<file path="src/rtl/branch_comparator.sv">
// Registered branch/jump condition evaluator for the 16-bit core's PC-select path.
// Optional macro BRANCH_CMP_UNSIGNED_EN builds the BLTU/BGEU comparators; otherwise opcodes 2/3 return 0.
module branch_comparator #(
  parameter int WIDTH = 16
) (
  input  logic             CLK,
  input  logic             RST_N,
  input  logic [WIDTH-1:0] FirstInput,
  input  logic [WIDTH-1:0] SecondInput,
  input  logic [2:0]       OPCode,
  output logic             BranchComparison
);

  localparam logic [2:0] OP_BNE  = 3'd0;
  localparam logic [2:0] OP_BGE  = 3'd1;
  localparam logic [2:0] OP_BLTU = 3'd2;
  localparam logic [2:0] OP_BGEU = 3'd3;
  localparam logic [2:0] OP_BEQ  = 3'd4;
  localparam logic [2:0] OP_BLT  = 3'd5;
  localparam logic [2:0] OP_JAL  = 3'd6;
  localparam logic [2:0] OP_JALR = 3'd7;

  logic take_d;
  logic take_q;
  logic eq;
  logic lt_signed;

  assign eq        = (FirstInput == SecondInput);
  assign lt_signed = ($signed(FirstInput) < $signed(SecondInput));

`ifdef BRANCH_CMP_UNSIGNED_EN
  logic lt_unsigned;
  assign lt_unsigned = (FirstInput < SecondInput);
`endif

  always_comb begin
    take_d = 1'b0;
    case (OPCode)
      OP_BNE:  take_d = ~eq;
      OP_BGE:  take_d = ~lt_signed;
`ifdef BRANCH_CMP_UNSIGNED_EN
      OP_BLTU: take_d = lt_unsigned;
      OP_BGEU: take_d = ~lt_unsigned;
`else
      OP_BLTU: take_d = 1'b0;
      OP_BGEU: take_d = 1'b0;
`endif
      OP_BEQ:  take_d = eq;
      OP_BLT:  take_d = lt_signed;
      OP_JAL:  take_d = 1'b1;
      OP_JALR: take_d = 1'b1;
      default: take_d = 1'b0;
    endcase
  end

  // Reset wins over every opcode, jumps included, and drops any pending result.
  always_ff @(posedge CLK) begin
    if (!RST_N) take_q <= 1'b0;
    else        take_q <= take_d;
  end

  assign BranchComparison = take_q;

endmodule

</file>
<file path="config.mk">
export PLATFORM = ihp-sg13g2
export DESIGN_NAME = branch_comparator
export DESIGN_NICKNAME = d
export VERILOG_FILES = /design/src/rtl/branch_comparator.sv
export SDC_FILE = /design/constraint.sdc
export NUM_CORES = 1
export LEC_CHECK = 0
export ABC_AREA = 1
export BUFFER_PORTS_ARGS = -buffer_cell sg13g2_buf_4
export CORE_AREA = 24 24 87 90
export CTS_CLUSTER_DIAMETER = 150
export DETAILED_ROUTE_END_ITERATION = 12
export DIE_AREA = 0 0 111 114
export PLACE_DENSITY = 0.52
export SYNTH_ARGS = -nofsm -noshare
export SYNTH_HDL_FRONTEND = slang
export SYNTH_SLANG_ARGS = --single-unit
</file>
<file path="constraint.sdc">
create_clock -name CLK -period 2.5 [get_ports CLK]
set_input_delay 0.25 -clock CLK [delete_from_list [all_inputs] [get_ports CLK]]
set_output_delay 0.25 -clock CLK [all_outputs]
set_load 0.03 [all_outputs]
</file>
* After elaboration in Yosys (flattened, before gate mapping) *
Index checks and enable logic that the tools add are counted.
W data, S select, Z words.

cells by class
  magnitude comparators = 1
  equality and inequality tests = 8
  muxes and demuxes = 1
  bitwise logic cells = 2
  reduce and logical (&&, ||, !) cells = 3

operator list
  kind                  number
  $eq A16 B16 Y1        1
  $lt A16 B16 Y1        1
  $eq A3 B3 Y1 const B  4
  $eq A3 B2 Y1 const B  2
  $pmux W1 S6           1
  $reduce_or A2 Y1      2
  $eq A3 B1 Y1 const B  1
  $logic_not A3 Y1      1
  $not A1 Y1            2

storage, ports and cells
  register bits = 1
  output and inout port bits = 1

* Longest topological paths before layout *
Gate-level depths: netlist of the first run.

  word-level depth = 3
  gate-level depth with buffers = 14
  mapped depth without buffers = 14

* Worst setup path after synthesis of the first run *
OpenSTA, ideal clock, no wires.

  path type = input-to-reg
  start = in SecondInput[10]
  end = reg take_q, in the netlist BranchComparison
  arrival = 0.906 ns
  required time = 2.382 ns
  path slack = 1.476 ns
  stages = 13
  path buffers = 0
  cell sequence = inv_2 -> nor2_1 -> inv_2 -> nand2b_1 -> nor2_2 -> nand2_2 -> nor2_1 -> nand2_2 -> nor3_2 -> nor2_2 -> nand2_2 -> nand2b_2 -> nor2b_2

on the way
  word-level cells in the longest chain between the ends = 3
  elaborated cells on any way between the ends = 5

ends and longest elaborated chain
  item                                              line    source
  start: declaration                                9       input logic [WIDTH-1:0] SecondInput,
  $lt A16 B16 Y1 or $eq A16 B16 Y1 (tied branches)  29, 28
  $not A1 Y1 (on tied branches)                     40, 39
  $pmux W1 S6 *                                     38      case (OPCode)
  end signal: assignment                            59      else take_q <= take_d;
  end: declaration                                  24      logic take_q;

Every way passes the cells marked *; elsewhere a longest branch is shown, timed or not.
A chain may end at the register's enable or synchronous reset.

* Worst setup path in the final report of the first run *
  start = in SecondInput[13]
  end = reg take_q, in the netlist BranchComparison

Same word-level chain as after synthesis.

==> results of run 1 <==
==> Yosys cell counts (4+ instances only) <==
library cell	instances
nand2_1	16
inv_1	15
nand2b_1	6
nand2_2	6
inv_2	4
o21ai_1	7
nor3_2	4
nor2_1	13
==> logic make-up (layout without fill, tap and decap cells) <==
| group | Yosys count | after routing | synth area share (%) |
|---|---|---|---|
| AND/OR/NAND/NOR | 59 | 59 | 60.17 |
| buffers and inverters | 20 | 57 | 13.48 |
| AO/OA/AOI/OAI | 13 | 13 | 13.67 |
| XOR/XNOR | 4 | 4 | 6.439 |
| other | 1 | 1 | 0.8049 |
| flip-flops | 1 | 1 | 5.433 |
==> worst max-delay path: cells and delay by family <==
family                 cells  cell delay, ns
AND/OR/NAND/NOR            8            0.61
AO/OA/AOI/OAI              1            0.11
buffers and inverters      2            0.09
==> cells in the final DEF, fill, tap and decap left out, types with 4 or more instances in the layout <==
master,Yosys,layout
buf_4,0,37
inv_1,15,15
inv_2,4,4
nand2_1,16,16
nand2_2,6,6
nand2b_1,6,6
nor2_1,13,13
nor3_2,4,4
o21ai_1,7,7
==> stage by stage <==
stage | instance area [µm²] | power, µW
final | 1439 | 103.0
after global routing | 1439 | 112.4
after CTS | 1439 | 103.5
after detailed placement | 1439 | 103.3
after global placement | 1439 | 102.7
after floorplan | 901.8 | 62.27
==> worst max path at each step <==
stage / to / slack (ns) / cells after the start
after floorplan: BranchComparison / 1.48 / 13
after global placement: BranchComparison / 1.33 / 11
after detailed placement: BranchComparison / 1.31 / 11
after CTS: BranchComparison / 1.31 / 11
after global routing: BranchComparison / 1.18 / 11
final: BranchComparison / 1.32 / 11
==> layer usage <==
layer / global-route usage [%] / part of all wire, % / vias up
Metal3: 4.348 / 43 / 0
Metal4: 0 / 0 / 0
Metal2: 7.212 / 57 / 267
Metal5: 0 / 0 / -
Metal1: - / - / 379
==> power groups by stage <==
stage	registers, µW	clock network, µW	logic (µW)
floorplan	24.5	0	37.7
global route	23.5	0	89.0
detailed placement	23.4	0	79.9
global placement	23.4	0	79.3
CTS	23.4	0	80.1
==> area by class of cell <==
class / instances / area [µm²]
fillers: 273 / 2364
multi-input cells: 76 / 723.9
repair buffers: 37 / 537.1
inverters: 20 / 121.6
flip-flops and latches: 1 / 48.99
tie cells: 1 / 7.258
==> flow_metrics.tcl, run 1 <==
set metrics [dict create \
    dp_hpwl_um 2389 \
    cp_cell_sequence "buf_4 > inv_4 > a22oi_1 > nand3_1 > nor3_2 > nand2_2 > nor3_2 > nor2_2 > nand2_2 > nand2b_2 > nor2b_2" \
    clock.fmax_mhz 847.4 \
    syn_avg_cell_area_um2 9.202 \
    grt_pass1_wl_um 4140 \
    ir_drop_mv 0.7118 \
    end_kind "register" \
    routed_via_density 4.785 \
    ys_dominant_reg_cell "dfrbpq_1" \
    finalNonFillerCells 135 \
    vias 646 \
    max_slew_margin_pct 92.91 \
    slew_violations 0 \
    drt_iter0_markers 24 \
    pin_count 38 \
    dr.pass1.iters 4 \
    clk_pin_slew_worst_paths_ns 0 \
    place_congestion 0.5147 \
    cp_max_fo 3 \
    critical_path_class "primary input to register" \
    gr-total-overflow 0 \
    fin_ws_ns 1.320 \
    nets 174 \
    p_int_uw 69.67 \
    placed_cells 135 \
    synth.distinct_cells 22 \
    synth_top_area_share_pct 12.88 \
    drv_fanout 0 \
    tightestPinTransition_ns 0.1778 \
    die_area_mm2 0.01265 \
    hold_viol_final 0 \
    cts_hold_buffers 0 \
    gr-usage-all-layers_pct 2.794 \
    utilization_pct 37.83 \
    p_seq_share_pct 22.7 \
    yosys.area.top_type "nand2_1" \
    area_delta_synth_final_pct 59.56 \
    route.detailed.drc 0 \
    io_buffers 37 \
    switching_share_pct 32.22 \
    hold_class "primary input to register" \
    fin_tns_setup_ns 0 \
    drive_above_1_share_pct 41.48 \
    start_kind "primary input" \
    dp_slack_ns 1.314 \
    cellPowerDensity_mw_per_mm2 71.59 \
    hold_start "RST_N" \
    synth_area_leaders "nand2_1 (13%), nor2_1 (10%), inv_1 (9.1%)" \
    largest_register_ff_count 1 \
    p_comb_share_pct 77.2 \
    chipHeight_um 114 \
    comb-power_uw 79.5 \
    ys_ff_latch 1 \
    cts_resized 0 \
    hold_end "BranchComparison" \
    final-setup-viol-count 0 \
    taps 0 \
    p_switching_uw 33.19 \
    cap_violations 0 \
    power.group.top "combinational logic" \
    ant_nets 0 \
    critical_path_arrival_ns 1.06 \
    post_synth_instance_area_um2 901.8 \
    grt_max_degree 4 \
    netlist_instances 98 \
    finalCritPeriodShare_pct 47.20 \
    syn-num-nets 135 \
    timing.final.crit_period_ns 1.180 \
    total_leakage_power_uw 0.1545 \
    max_stage_delay_ns 0.15 \
    outcome "completed" \
    worstPathRequired_ns 2.38 \
    holdPathStages 3 \
    core_area_mm2 0.003803 \
    grt_pass1_vias 713 \
    metal2_length_um 1398 \
    timing.hold.ws_ns 0.4004 \
    rows 16 \
    antenna_found_initial 0 \
    synth-warning-count 1 \
    cts_setup_buffers 0 \
    n_antenna_cell 0 \
    rsz0062_at_grt "no" \
    wire_per_inst_um 18.28 \
    route.metal4.wl_um 0 \
    ys_seq_area_share_pct 5.433 \
    drt_wl_total_um 2468 \
    start_util_pct 23.71 \
    startpoint "SecondInput[13]" \
    die_x_um 111 \
    pg_seq_uw 23.4 \
    crit_slowest_cell "nand3_1" \
    routed-wl-metal3_um 1070 \
]
Power figures use the tool's default switching activity.
==> inputs of run 2 (changes only) <==
==> constraint.sdc (replaced) <==
create_clock -name CLK -period 1.2 [get_ports CLK]
set_input_delay 0.12 -clock CLK [delete_from_list [all_inputs] [get_ports CLK]]
set_output_delay 0.12 -clock CLK [all_outputs]
set_load 0.03 [all_outputs]
==> flow_metrics.tcl, run 2 (synthesized netlist as in run 1, its figures left out) <==
set metrics [dict create \
    die_x_um 111 \
    hold_viol_final 0 \
    core_area_mm2 0.003803 \
    p_switching_uw 69.14 \
    fin_ws_ns 0.1550 \
    dp_hpwl_um 2383 \
    cellPowerDensity_mw_per_mm2 149.0 \
    worstPathRequired_ns 1.08 \
    drt_iter0_markers 24 \
    layout_common_cells "buf_4 (37), nand2_1 (16), inv_1 (15), nor2_1 (13), o21ai_1 (7)" \
    rsz0062_at_grt "no" \
    critical_path_class "primary input to register" \
    antenna_found_initial 0 \
    outcome "completed" \
    grt_max_degree 4 \
    cap_violations 0 \
    place_congestion 0.5147 \
    dp_slack_ns 0.1466 \
    max_stage_delay_ns 0.15 \
    slew_violations 0 \
    ir_drop_mv 1.211 \
    max_slew_margin_pct 92.84 \
    p_seq_share_pct 22.7 \
    power.group.top "combinational logic" \
    pin_count 38 \
    holdPathStages 3 \
    cts_resized 0 \
    gr-total-overflow 0 \
    wire_per_inst_um 18.25 \
    startpoint "SecondInput[13]" \
    finalNonFillerCells 135 \
    placed_cells 135 \
    crit_family "simple AND/OR/NAND/NOR gates" \
    cp_num_buf_inv 2 \
    grt_pass1_vias 729 \
    hold_end "BranchComparison" \
    n_antenna_cell 0 \
    hold_class "primary input to register" \
    placed_area_mm2 0.001439 \
    cp_max_fo 3 \
    timing.final.crit_period_ns 1.045 \
    nets 174 \
    pg_seq_uw 48.7 \
    route.detailed.drc 0 \
    dr.pass1.iters 4 \
    p_comb_share_pct 77.2 \
    cts_setup_buffers 0 \
    final-setup-viol-count 0 \
    end_kind "register" \
    rows 16 \
    vias 637 \
    drt_wl_total_um 2464 \
    critical_path_arrival_ns 0.93 \
    p_int_uw 145.1 \
    die_area_mm2 0.01265 \
    start_kind "primary input" \
    largest_register_ff_count 1 \
    ant_nets 0 \
    grt_pass1_wl_um 4197 \
    area_delta_synth_final_pct 59.56 \
    drive_above_1_share_pct 41.48 \
    crit_slowest_cell "nand3_1" \
    switching_share_pct 32.24 \
    tightestPinTransition_ns 0.1795 \
    clock.fmax_mhz 956.9 \
    comb-power_uw 166 \
    chipHeight_um 114 \
    clk_pin_slew_worst_paths_ns 0 \
    cts_hold_buffers 0 \
    cp_cell_sequence "buf_4 > inv_4 > a22oi_1 > nand3_1 > nor3_2 > nand2_2 > nor3_2 > nor2_2 > nand2_2 > nand2b_2 > nor2b_2" \
    hold_start "RST_N" \
    nFillCells 268 \
    final_cell_area_mm2 0.001439 \
    finalCritPeriodShare_pct 87.08 \
    power_uw 214.4 \
    fin_tns_setup_ns 0 \
    start_util_pct 23.71 \
    total_leakage_power_uw 0.1561 \
    drv_fanout 0 \
    final_common_cell "buf_4" \
    gr-usage-all-layers_pct 2.827 \
    taps 0 \
    routed_via_density 4.719 \
    io_buffers 37 \
]
## run 2: cell counts in the layout (fill, tap and decap cells not counted)
Identical to the previous run, type by type.
## run 2: layer usage
metal | track usage [%] | up-vias | routed length (µm)
Metal1 | - | 380 | -
Metal2 | 7.289 | 257 | 1407
Metal3 | 4.405 | 0 | 1057
Metal4 | 0 | 0 | 0
Metal5 | 0 | - | 0
## run 2: power by group through the flow
stage	Sequential [µW]	Combinational, µW	Clock, µW
floorplan	51.1	78.6	0
CTS	48.7	167	0
global placement	48.7	165	0
global route	48.9	186	0
detailed placement	48.7	167	0
## run 2: metrics by stage
step	utilization, %	hold WS [ns]
global route	37.83	0.2832
finish	37.83	0.2708
CTS	37.83	0.2730
global placement	37.83	0.2702
detailed placement	37.83	0.2724
floorplan	-	0.2023
## run 2: how the worst max path moves through the flow
stage	to	depth (start not counted)
3_3_place_gp	BranchComparison	11
3_5_place_dp	BranchComparison	11
4_1_cts	BranchComparison	11
6_report	BranchComparison	11
2_1_floorplan	BranchComparison	13
5_1_grt	BranchComparison	11
## run 2: layout make-up
cell class	count	area [µm²]	area share [%]
tie cells	1	7.258	0.5044
flip-flops and latches	1	48.99	3.405
repair buffers	37	537.1	37.33
inverters	20	121.6	8.449
multi-input cells	76	723.9	50.32
